[config.mk]
export PLATFORM = asap7
export DESIGN_NAME = car_sequencer_flat
export DESIGN_NICKNAME = d
export VERILOG_FILES = /design/src/rtl/car_sequencer_if.sv /design/src/rtl/car_sequencer.sv /design/src/flat_wrapper.sv
export SDC_FILE = /design/constraint.sdc
export NUM_CORES = 1
export LEC_CHECK = 0
export BUFFER_PORTS_ARGS = -buffer_cell BUFx3_ASAP7_75t_R
export CAP_MARGIN = 20
export CORE_MARGIN = 0.75
export CORE_UTILIZATION = 55
export CORNER = TC
export CTS_BUF_LIST = BUFx8_ASAP7_75t_R
export DETAILED_ROUTE_END_ITERATION = 10
export HOLD_SLACK_MARGIN = 3.0
export PLACE_DENSITY = 0.8
export SLEW_MARGIN = 20
export SYNTH_ARGS = -nofsm -noshare
export SYNTH_HDL_FRONTEND = slang
export SYNTH_SLANG_ARGS = --single-unit
[constraint.sdc]
# times in ps, capacitances in fF
create_clock -name clk -period 645 [get_ports clk]
set_clock_uncertainty 15 [all_clocks]
set_input_delay 161.25 -clock clk [delete_from_list [all_inputs] [get_ports clk]]
set_output_delay 161.25 -clock clk [all_outputs]
set_load 3 [all_outputs]
[src/rtl/car_sequencer_if.sv]
// Handshake/bus bundle between the microsequencer and its environment.
// master drives memory data and qualifiers; slave returns CAR/IR and pulses.
interface car_sequencer_if #(
    parameter int CAR_BITS = 6
);
    logic [15:0]         mdb_in;
    logic                stall;
    logic                int_req;
    logic [CAR_BITS-1:0] car;
    logic [15:0]         ir;
    logic                int_ack;
    logic                instr_done;
    logic                illegal;

    modport master (
        output mdb_in, stall, int_req,
        input  car, ir, int_ack, instr_done, illegal
    );

    modport slave (
        input  mdb_in, stall, int_req,
        output car, ir, int_ack, instr_done, illegal
    );
endinterface

[src/rtl/car_sequencer.sv]
// Microsequencer: owns IR and CAR, walks the micro-step sequence of each
// instruction and inserts the interrupt entry sequence at boundaries.
module car_sequencer #(
    parameter int CAR_BITS = 6
) (
    input  logic            clk,
    input  logic            rst,
    car_sequencer_if.slave  bus
);

    typedef logic [CAR_BITS-1:0] car_t;

    typedef enum logic [1:0] {
        SRC_REG,
        SRC_IDX,
        SRC_IND
    } src_t;

    localparam car_t CAR_0     = car_t'(0);
    localparam car_t REG_REG   = car_t'(1);
    localparam car_t REG_IDX0  = car_t'(2);
    localparam car_t IND_REG0  = car_t'(6);
    localparam car_t IND_IDX0  = car_t'(8);
    localparam car_t IDX_REG0  = car_t'(13);
    localparam car_t IDX_IDX0  = car_t'(16);
    localparam car_t OP1_REG   = car_t'(22);
    localparam car_t OP1_IND0  = car_t'(23);
    localparam car_t OP1_IDX0  = car_t'(26);
    localparam car_t PUSH_REG0 = car_t'(30);
    localparam car_t PUSH_IND0 = car_t'(33);
    localparam car_t PUSH_IDX0 = car_t'(36);
    localparam car_t CALL_REG0 = car_t'(40);
    localparam car_t CALL_IND0 = car_t'(43);
    localparam car_t CALL_IDX0 = car_t'(46);
    localparam car_t RETI0     = car_t'(50);
    localparam car_t INT0      = car_t'(52);
    localparam car_t INT4      = car_t'(56);
    localparam car_t JMP       = car_t'(57);
    localparam car_t CAR_LAST  = car_t'(57);

    // Constant-generator encodings (R3 any mode, R2 @/@+) read as register.
    // R2 indexed is absolute and PC @+ is immediate, so those keep their class.
    function automatic src_t src_class(input logic [1:0] as_f,
                                       input logic [3:0] r);
        if (r == 4'd3 || (r == 4'd2 && as_f[1]))
            return SRC_REG;
        case (as_f)
            2'b00:   return SRC_REG;
            2'b01:   return SRC_IDX;
            default: return SRC_IND;
        endcase
    endfunction

    function automatic car_t pick(input src_t s, input car_t r,
                                  input car_t n, input car_t x);
        case (s)
            SRC_IDX: return x;
            SRC_IND: return n;
            default: return r;
        endcase
    endfunction

    // Final step of every instruction sequence (INT4 handled separately).
    function automatic logic is_last(input car_t c);
        case (int'(c))
            1, 5, 7, 12, 15, 21, 22, 25, 29,
            32, 35, 39, 42, 45, 49, 51, 57: return 1'b1;
            default:                        return 1'b0;
        endcase
    endfunction

    car_t        car_q, car_d;
    logic [15:0] ir_q, ir_d;
    logic        int_ack_q, int_ack_d;
    logic        done_q, done_d;
    logic        illegal_q, illegal_d;

    car_t        dec_car;
    logic        dec_bad;
    src_t        src_fi;
    src_t        src_op;

    // Decode the word on the bus into the first step of its sequence.
    always_comb begin
        dec_car = CAR_0;
        dec_bad = 1'b0;
        src_fi  = src_class(bus.mdb_in[5:4], bus.mdb_in[11:8]);
        src_op  = src_class(bus.mdb_in[5:4], bus.mdb_in[3:0]);
        if (bus.mdb_in[15:13] == 3'b001) begin
            dec_car = JMP;
        end else if (bus.mdb_in[15:10] == 6'b000100) begin
            case (bus.mdb_in[9:7])
                3'b000, 3'b001, 3'b010, 3'b011:
                    dec_car = pick(src_op, OP1_REG, OP1_IND0, OP1_IDX0);
                3'b100:
                    dec_car = pick(src_op, PUSH_REG0, PUSH_IND0, PUSH_IDX0);
                3'b101:
                    dec_car = pick(src_op, CALL_REG0, CALL_IND0, CALL_IDX0);
                3'b110:
                    dec_car = RETI0;
                default:
                    dec_bad = 1'b1;
            endcase
        end else if (bus.mdb_in[15:12] >= 4'd4) begin
            if (bus.mdb_in[7])
                dec_car = pick(src_fi, REG_IDX0, IND_IDX0, IDX_IDX0);
            else
                dec_car = pick(src_fi, REG_REG, IND_REG0, IDX_REG0);
        end else begin
            dec_bad = 1'b1;
        end
    end

    // Next CAR/IR and the pulses that accompany this edge.
    always_comb begin
        car_d     = car_q;
        ir_d      = ir_q;
        int_ack_d = 1'b0;
        done_d    = 1'b0;
        illegal_d = 1'b0;
        if (!bus.stall) begin
            if (car_q == CAR_0) begin
                ir_d      = bus.mdb_in;
                car_d     = dec_car;
                illegal_d = dec_bad;
            end else if (car_q == INT4) begin
                car_d     = CAR_0;
                int_ack_d = 1'b1;
            end else if (car_q > CAR_LAST) begin
                car_d = CAR_0;
            end else if (is_last(car_q)) begin
                done_d = 1'b1;
                car_d  = bus.int_req ? INT0 : CAR_0;
            end else begin
                car_d = car_q + car_t'(1);
            end
        end
    end

    // State and registered pulse outputs.
    always_ff @(posedge clk or posedge rst) begin
        if (rst) begin
            car_q     <= CAR_0;
            ir_q      <= 16'h0000;
            int_ack_q <= 1'b0;
            done_q    <= 1'b0;
            illegal_q <= 1'b0;
        end else begin
            car_q     <= car_d;
            ir_q      <= ir_d;
            int_ack_q <= int_ack_d;
            done_q    <= done_d;
            illegal_q <= illegal_d;
        end
    end

    assign bus.car        = car_q;
    assign bus.ir         = ir_q;
    assign bus.int_ack    = int_ack_q;
    assign bus.instr_done = done_q;
    assign bus.illegal    = illegal_q;

endmodule

[src/flat_wrapper.sv]
// flat-port wrapper written by rule: the top's interface ports become plain ports
module car_sequencer_flat 
#(
    parameter int CAR_BITS = 6
)
  (clk, rst, bus_mdb_in, bus_stall, bus_int_req, bus_car, bus_ir, bus_int_ack, bus_instr_done, bus_illegal);
  car_sequencer_if #(.CAR_BITS(CAR_BITS)) bus_i ();
  input  logic clk;
  input  logic rst;
  input wire logic [$bits(bus_i.mdb_in)-1:0] bus_mdb_in;
  input wire logic [$bits(bus_i.stall)-1:0] bus_stall;
  input wire logic [$bits(bus_i.int_req)-1:0] bus_int_req;
  output wire logic [$bits(bus_i.car)-1:0] bus_car;
  output wire logic [$bits(bus_i.ir)-1:0] bus_ir;
  output wire logic [$bits(bus_i.int_ack)-1:0] bus_int_ack;
  output wire logic [$bits(bus_i.instr_done)-1:0] bus_instr_done;
  output wire logic [$bits(bus_i.illegal)-1:0] bus_illegal;
  assign bus_i.mdb_in = bus_mdb_in;
  assign bus_i.stall = bus_stall;
  assign bus_i.int_req = bus_int_req;
  assign bus_car = bus_i.car;
  assign bus_ir = bus_i.ir;
  assign bus_int_ack = bus_i.int_ack;
  assign bus_instr_done = bus_i.instr_done;
  assign bus_illegal = bus_i.illegal;
  car_sequencer #(.CAR_BITS(CAR_BITS)) u_core (.clk(clk), .rst(rst), .bus(bus_i));
endmodule
# Yosys cells after proc, flatten, opt, wreduce, memory -nomap -nowiden
# Memory sizes are Yosys's and may differ from the RTL's.
# Index checks and enable logic that the tools add are counted.
# word_totals
ff_bits	25
latchBits	0
ram_bits	0
romBits	64
in_bits	20
out_inout_bits	25
n_memories	1
# mem_list
memory	depth	width	rd	rd_ports_with_merged_regs	wr	line_no	source
(name not given)	64	1	1	0	0	car_sequencer.sv:65	case (int'(c))
# op_classes
n_addsub	1
n_mul	0
div_mod_pow	0
magnitude_cmp	2
n_eq_ne	18
n_shift	0
muxes	40
n_bitwise	1
n_reduce_logical	10
# ops
operator	count
$mux 6	9
$pmux 6 s4	1
$mux 1	20
$eq 4x2->1 const B	4
$pmux 4 s2	2
$pmux 6 s2	1
$pmux 5 s2	1
$eq 3x3->1 const B	3
$mux 2	4
$reduce_or 7->1	1
$add 6x1->6 const B	1
$eq 2x1->1 const B	3
$eq 3x1->1 const B	2
$eq 3x2->1 const B	2
$eq 6x3->1 const B	1
$eq 6x6->1 const B	1
$gt 6x6->1 const B	1
$logic_not 6->1	1
$pmux 3 s2	1
$eq 2x2->1 const B	2
$ge 4x3->1 const B	1
$pmux 2 s2	1
$reduce_or 4->1	1
$logic_not 3->1	1
other kinds (5)	7

# Longest topological paths before layout
# Gate-level depths: netlist (run 1).
# depth
depth_word	12
depth_mapped	8

# Worst setup path after synthesis (run 1)
# No wires, ideal clock.
# synth_timing
kind	input-to-reg
startpoint	in bus_mdb_in[10]
endpoint	reg u_core.car_q[4], in the netlist u_core.bus.car[4]
setup_ps	8.8
arrival_time_ps	343.7
required_ps	621.2
setup_slack_ps	277.5
stages	6
cell_sequence	NOR2x1 AOI211x1 OA211x2 AO21x1 AO222x2 OA31x2
# synth_between
elab_chain_cells	12
# synth_lines
item	line_no	source
start, declared	flat_wrapper.sv:10	input wire logic [$bits(bus_i.mdb_in)-1:0] bus_mdb_in;
$eq 4x2->1	car_sequencer.sv:45	if (r == 4'd3 || (r == 4'd2 && as_f[1]))
$logic_and 1x1->1	car_sequencer.sv:45	
$logic_or 1x1->1	car_sequencer.sv:45	
$mux 1	car_sequencer.sv:45	
$mux 2	car_sequencer.sv:47	case (as_f)
$eq 2x2->1 / $eq 2x1->1 (equally long branches)	car_sequencer.sv:56	case (s)
$pmux 5 s2	car_sequencer.sv:56	
$mux 6	car_sequencer.sv:105	if (bus.mdb_in[7])
$mux 6	car_sequencer.sv:104	end else if (bus.mdb_in[15:12] >= 4'd4) begin
$mux 6 *	car_sequencer.sv:91	end else if (bus.mdb_in[15:10] == 6'b000100) begin
$mux 6 *	car_sequencer.sv:89	if (bus.mdb_in[15:13] == 3'b001) begin
$mux 6 *	car_sequencer.sv:122	if (car_q == CAR_0) begin
end signal, assigned	car_sequencer.sv:149	car_q <= car_d;
end, declared	car_sequencer.sv:72	car_t car_q, car_d;
# Every way passes the cells marked *; elsewhere a longest branch is shown, timed or not.
# A chain may end at the register's enable or synchronous reset.

# Final worst setup path (run 1)
# layout_timing
startpoint	reg u_core.car_q[0], in the netlist u_core.bus.car[0]
endpoint	out bus_car[0]
# layout_rtl
item	line_no	source
end, declared	flat_wrapper.sv:13	output wire logic [$bits(bus_i.car)-1:0] bus_car;
# No word-level cell between the ends.

==> results of run 1 <==
-- kinds of logic (layout without fill, tap and decap cells) --
group                  after synthesis  count (layout)  share of synthesized area, %
buffers and inverters               57              87                          13.5
other                                1              25                         0.146
XOR/XNOR                             3               3                          1.61
AO/OA/AOI/OAI                       87              87                          32.7
AND/OR/NAND/NOR                     66              66                          20.4
flip-flops                          25              25                          31.7
-- worst paths after layout --
check                                               from                            end  slack, ps  depth (start not counted)
setup / recovery           u_core.bus.car[0]$_DFFE_PP0N_                     bus_car[0]        222                          2
hold / removal             u_core.bus.ir[12]$_DFFE_PP0P_  u_core.bus.ir[12]$_DFFE_PP0P_         67                          3
setup reg to reg           u_core.bus.car[2]$_DFFE_PP0N_  u_core.bus.car[3]$_DFFE_PP0N_        253                          6
hold reg to reg            u_core.bus.ir[12]$_DFFE_PP0P_  u_core.bus.ir[12]$_DFFE_PP0P_         67                          3
max in group asynchronous                            rst  u_core.bus.car[2]$_DFFE_PP0N_        432                          2
min in group asynchronous                            rst   u_core.bus.ir[6]$_DFFE_PP0P_        147                          2
-- sequential cells by signal (all words and copies together) (netlist names) --
name	flops
u_core.bus.car	6
u_core.bus.illegal	1
u_core.bus.instr_done	1
u_core.bus.int_ack	1
u_core.bus.ir	16
-- final cells by class --
class                           count  area, sq um
Timing Repair Buffer               45         3.94
Inverter                           38         1.82
Sequential cell                    25         9.48
Tap cell                           54         1.57
Multi-Input combinational cell    156         16.4
Clock inverter                      1       0.0875
Clock buffer                        3        0.525
Tie cell                           25         1.09
Fill cell                         317         18.7
-- layout by cell type (no fill, tap or decap), drive strengths merged --
cell type / count
AOI211: 2
AO211: 1
AND4: 8
BUF: 48
NOR2: 12
AND2: 7
AND5: 1
AOI221: 1
AO31: 1
OAI21: 5
OR4: 3
NOR3: 1
XNOR2: 2
DFFASRHQN: 25
INV: 39
OA31: 2
OA21: 20
TIEHI: 25
OR3: 8
AO222: 1
AO22: 3
AO32: 8
AOI21: 2
AND3: 9
AO21: 33
NAND2: 10
OR2: 7
OA22: 1
AO221: 3
OA211: 4
XOR2: 1
-- layer usage --
metal / track usage (%) / vias up / share of wire (%)
M1: - / 912 / -
M3: 18.2 / 179 / 48
M4: 2.54 / 31 / 11
M2: 22.6 / 1283 / 37
M5: 2.44 / 0 / 3.9
M6: 0 / 0 / 0
M7: 0 / - / 0
-- critical path, cell delays in order (launching register included) --
cell and delay [ps]:
DFFASRHQNx1 124, INVx2 37, BUFx3 33
-- metrics by stage --
| step | power, W | hold WS [ps] | instance area, sq um |
|---|---|---|---|
| 2_1_floorplan | 0.000254 | 79.0 | 31.0 |
| 3_3_place_gp | 0.000272 | 67.8 | 34.3 |
| 3_5_place_dp | 0.000272 | 68.0 | 34.3 |
| 4_1_cts | 0.000304 | 67.9 | 34.9 |
| 5_1_grt | 0.000315 | 70.2 | 34.9 |
| 6_report | 0.000304 | 67.5 | 34.9 |
-- power by group --
group          internal [W]   total, W  leakage, nW  switching (W)
sequential        0.0000637  0.0000936         4.05      0.0000299
clock             0.0000167  0.0000319        0.819      0.0000152
combinational     0.0000980   0.000178         20.8      0.0000801
total              0.000178   0.000304         25.7       0.000125
==> impl_results.md, run 1 <==
* Final nets at 314
* Leading cell types by count after synthesis: AO21x1, INVx1, DFFASRHQNx1
* Final Hold Viols at 0
* Top-area cell type share of the netlist area at 31.7%
* Setup_tns at 0 ps
* H-tree depth at 1
* Asr flop ratio synth at 100%
* Drt drc at 0
* Tcrit/Tclk final at 65.5%
* Global route overflow at 0
* Synth Register Bits at 25
* Max VDD drop at 0.00174 V
* Worst min path class: flip-flop to flip-flop
* Pins Over Slew Limit at 0
* CP endpoint kind: primary output
* WP data required at 469 ps
* Layout area overhead at 16.6%
* Synth warn at 1
* Width of the die at 8.88 um
* Sink Count at 25
* Cts bufs inserted at 3
* Setup Slack @ Placement at 211 ps
* Vias after detailed routing at 2405
* # Max-Cap Violations at 0
* RSZ-0062 raised after global routing: false
* GRT Util Overall at 9.37%
* Final WS setup at 222 ps
* CTS resizes at 0
* Deepest clock path buffer count at 2
* M3 WL post-DR at 276 um
* Vias per cell at 6.93
* DIE AREA at 78.8 sq um
* Placement Rows at 27
* PwrDens at 8710 nW/um^2
* Routability Congestion at 0.553
* Crit path max fanout at 19
* Leak pwr at 25.7 nW
* Vias in the first global route at 2193
* # Post-CTS Setup Buffers at 0
* Synth area leader: DFFASRHQNx1
* Antenna Nets Post-Route at 0
* Inst Count DP at 343
* M2 wire length at 211 um
* Max_slew headroom at 34.1%
* Crit Path Class: flip-flop to primary output
* Die H at 8.88 um
* Final Util at 65.1%
* First-pass GRT wire length at 963 um
* Share of cells above drive strength 1 at 35.5%
* Post-synth top flop: DFFASRHQNx1
* Routed wire per std cell at 1.65 um
* Syn Area/Cell at 0.125 sq um
* Peak Freq at 2370 MHz
* Worst Setup Start Kind: flip-flop
* Min cycle time layout at 423 ps
* Starting Density at 55.9%
* Crit path DAT at 247 ps
* Total wire length at 571 um
* Clk Latency, worst-skew pair at 47 ps
* Clock transition at path regs at 20 ps
* Post-CTS Hold Buffers at 0
* Status: complete, no violations
* Ranking of synthesized cells by area: DFFASRHQNx1, AO21x1, OA21x2
* WL M4 at 61 um
* Input/output buffers at 44
* Unique masters post-synth at 40
* DRT iter0 DRCs at 104
* Ant diodes at 0
* Ports at 45
* Post-Layout Cell Count at 347
* Root Buffer: BUFx8
* Final setup violating endpoints at 0
* Core ar. at 53.5 sq um
* Pin count of the biggest net entering global routing at 26
* First drt pass iteration count at 4
* Sequential area share after synthesis at 31.7%
* CTS tree: built
* Cell count after synthesis at 239
* Detailed Place HPWL at 426 um
* Worst slew pin tran at 211 ps
* Post-synthesis cell area at 29.9 sq um
(Power assumes the default switching activity.)
==> run 2: changes to the inputs <==
--- a/config.mk
+++ b/config.mk
@@ -5,6 +5,7 @@
 export SDC_FILE = /design/constraint.sdc
 export NUM_CORES = 1
 export LEC_CHECK = 0
+export ABC_AREA = 1
 export BUFFER_PORTS_ARGS = -buffer_cell BUFx3_ASAP7_75t_R
 export CAP_MARGIN = 20
 export CORE_MARGIN = 0.75
==> constraint.sdc (replaced) <==
# times in ps, capacitances in fF
create_clock -name clk -period 430 [get_ports clk]
set_clock_uncertainty 15 [all_clocks]
set_input_delay 107.5 -clock clk [delete_from_list [all_inputs] [get_ports clk]]
set_output_delay 107.5 -clock clk [all_outputs]
set_load 3 [all_outputs]
==> impl_results.md, run 2 <==
* Status: complete, no violations
* Deepest clock path buffer count at 2 (unchanged)
* CP endpoint kind: flip-flop
* Clock transition at path regs at 18 ps (-2 ps)
* M3 GRT Util at 16.4% (-1.8 points)
* Final Hold Viols at 0 (unchanged)
* Synth area leader: DFFASRHQNx1
* CTS tree: built
* Final setup violating endpoints at 0 (unchanged)
* Layout area overhead at 19.1%
* Pins Over Slew Limit at 0 (unchanged)
* Inst Count DP at 353 (+2.9%)
* Ports at 45 (unchanged)
* # fillers at 309 (-2.5%)
* Total wire length at 500 um (-12%)
* Crit path DAT at 359 ps (+113 ps)
* Routability Congestion at 0.552 (about the same)
* First drt pass iteration count at 2 (-2)
* Post-synth top flop: DFFASRHQNx1
* GRT M2 Usage at 20.1% (-2.4 points)
* Worst Setup Start Kind: flip-flop
* Busiest grt layer: M2
* Asr flop ratio synth at 100% (unchanged)
* Crit path max fanout at 20 (+1)
* Sink Count at 25 (unchanged)
* Clk Latency, worst-skew pair at 46 ps (about the same)
* Placement Rows at 27 (unchanged)
* Routed wire per std cell at 1.40 um (-15%)
* Post-synthesis cell area at 30.0 sq um (+0.34%)
* Setup_tns at 0 ps (unchanged)
* Reg2Reg Setup Slack at 86 ps (-167 ps)
* Root Buffer: BUFx8
* Detailed Place HPWL at 419 um (-1.7%)
* Global route overflow at 0 (unchanged)
* Critical path, cell by cell: AND2x4, NAND2x2, NOR2x2, BUFx3, NOR2x1, AO21x2
* Final nets at 324 (+3.2%)
* Antenna Nets Post-Route at 0 (unchanged)
* Unique masters post-synth at 33 (-18%)
* CTS resizes at 0 (unchanged)
* Max VDD drop at 0.00312 V (+79%)
* Worst slew pin tran at 207 ps (-4.25 ps)
* Vias after detailed routing at 2097 (-13%)
* Starting Density at 56.1% (+0.19 points)
* Peak Freq at 2900 MHz
* Die H at 8.89 um (+0.14%)
* Min cycle time layout at 344 ps
* M4 global-route usage at 1.43% (-1.1 points)
* Total power at 0.000494 W (+63%)
* Vias per cell at 5.87 (-15%)
* Max reg flops at 16 (unchanged)
* Pin count of the biggest net entering global routing at 26 (unchanged)
* Crit path max-delay family: simple AND/OR/NAND/NOR gates
* DRT iter0 DRCs at 45 (-57%)
* Worst r2r src: u_core.bus.car[1]$_DFFE_PP0N_
* Post-Layout Cell Count at 357 (+2.9%)
* Top-area cell type share of the netlist area at 31.6% (-0.11 points)
* PwrDens at 13800 nW/um^2 (+59%)
* Crit Path Class: flip-flop to flip-flop
* Leading cell types by count after synthesis: INVx1, NOR2x1, DFFASRHQNx1
* Most common cell after layout, fill and taps aside: BUFx3
* Sequential area share after synthesis at 31.6% (-0.11 points)
* R2R cell count at 6 (unchanged)
* WP data required at 445 ps (-24 ps)
* Tcrit/Tclk final at 80.1%
* Leak pwr at 24.7 nW (-3.8%)
* First-pass GRT wire length at 850 um (-12%)
* # Post-CTS Setup Buffers at 0 (unchanged)
* Hold_sp: u_core.bus.ir[10]$_DFFE_PP0P_
* Endpoint, Worst Hold: u_core.bus.ir[10]$_DFFE_PP0P_
* Share of cells above drive strength 1 at 30.4% (-5.1 points)
* WHS Path Cells at 2 (-1)
* Ant diodes at 0 (unchanged)
* Vias in the first global route at 1977 (-9.8%)
* WP buf/inv at 1 (-1)
* Cts bufs inserted at 3 (unchanged)
* Max_slew headroom at 35.4% (+1.3 points)
* Cell count after synthesis at 240 (+0.42%)
* Post-CTS Hold Buffers at 0 (unchanged)
* H-tree depth at 1 (unchanged)
* Most used standard cell by instance count after synthesis: INVx1
* Final Util at 66.8% (+1.6 points)
* Core ar. at 53.5 sq um (unchanged)
* Syn Area/Cell at 0.125 sq um (about the same)
* DIE AREA at 79.0 sq um (+0.27%)
* Highest cell delay on the worst timing path at 109 ps (-15 ps)
* Input/output buffers at 44 (unchanged)
* Ranking of synthesized cells by area: DFFASRHQNx1, NOR2x1, AOI21x1
* Synth Register Bits at 25 (unchanged)
* Most frequent cells in the layout: BUFx3, INVx1, NOR2x1, DFFASRHQNx1, TIEHIx1
* # Max-Cap Violations at 0 (unchanged)
* Worst R2R End: u_core.bus.ir[9]$_DFFE_PP0P_
* RSZ-0062 raised after global routing: false
* Drt drc at 0 (unchanged)
* Width of the die at 8.89 um (+0.14%)
* Worst min path class: flip-flop to flip-flop
* Slowest CP cell: DFFASRHQNx1
* GRT Util Overall at 8.34% (-1.0 points)
* Synth warn at 1 (unchanged)
run 2: where the power goes:
part           internal (W)  switching [W]
clock             0.0000245      0.0000220
combinational      0.000135       0.000158
sequential         0.000114      0.0000398
run 2: per-layer routing:
metal  wire length [um]  share of wire (%)  vias up
M7                    0                  0        -
M1                    -                  -      839
M4                   26                5.2       27
M3                  243                 49       89
M6                    0                  0        0
M2                  206                 41     1142
M5                   23                4.6        0
run 2: logic make-up after synthesis:
logic type | Yosys count | synth area share [%]
AOI/OAI and AO/OA | 63 | 23.3
xor gates and xnor gates | 5 | 2.72
buffers and inverters | 60 | 12.6
DFF | 25 | 31.6
other | 1 | 0.146
and+or+nand+nor | 86 | 29.7
run 2: worst max-delay path by stage:
stage	endpoint	slack (ps)	depth (start not counted)	startpoint
after floorplan	u_core.bus.car[3]$_DFFE_PP0N_	122	7	bus_mdb_in[7]
after global placement	u_core.bus.car[3]$_DFFE_PP0N_	85	9	bus_mdb_in[14]
after detailed placement	u_core.bus.car[3]$_DFFE_PP0N_	86	9	bus_mdb_in[14]
after CTS	u_core.bus.ir[9]$_DFFE_PP0P_	90	6	u_core.bus.car[1]$_DFFE_PP0N_
after global routing	u_core.bus.ir[11]$_DFFE_PP0P_	79	6	u_core.bus.car[1]$_DFFE_PP0N_
final	u_core.bus.ir[9]$_DFFE_PP0P_	86	6	u_core.bus.car[1]$_DFFE_PP0N_
run 2: per-stage QoR:
stage               hold WS [ps]  cell area (sq um)  setup WS (ps)
CTS                         63.5               35.8           90.4
global route                65.0               35.8           79.1
global placement            62.7               35.2           85.3
floorplan                   60.0               31.1            122
detailed placement          63.4               35.2           86.1
finish                      62.8               35.8           85.6
run 2: worst reg2reg max path: cells and delay by family, from the launching register on:
kind | cells | stage delay, ps
flops | 1 | 109
compound gates | 1 | 19
simple gates | 4 | 131
buf+inv | 1 | 55
run 2: area by class of cell:
class                      instances  area [sq um]  share of cell area, %
tap                               54          1.57                   4.40
inverter                          49          2.29                   6.40
multi-input combinational        154          16.7                   46.7
clock inverter                     1        0.0583                  0.163
clock buffer                       3         0.525                   1.47
timing repair buffer              46          4.02                   11.3
sequential                        25          9.48                   26.5
tie                               25          1.09                   3.06
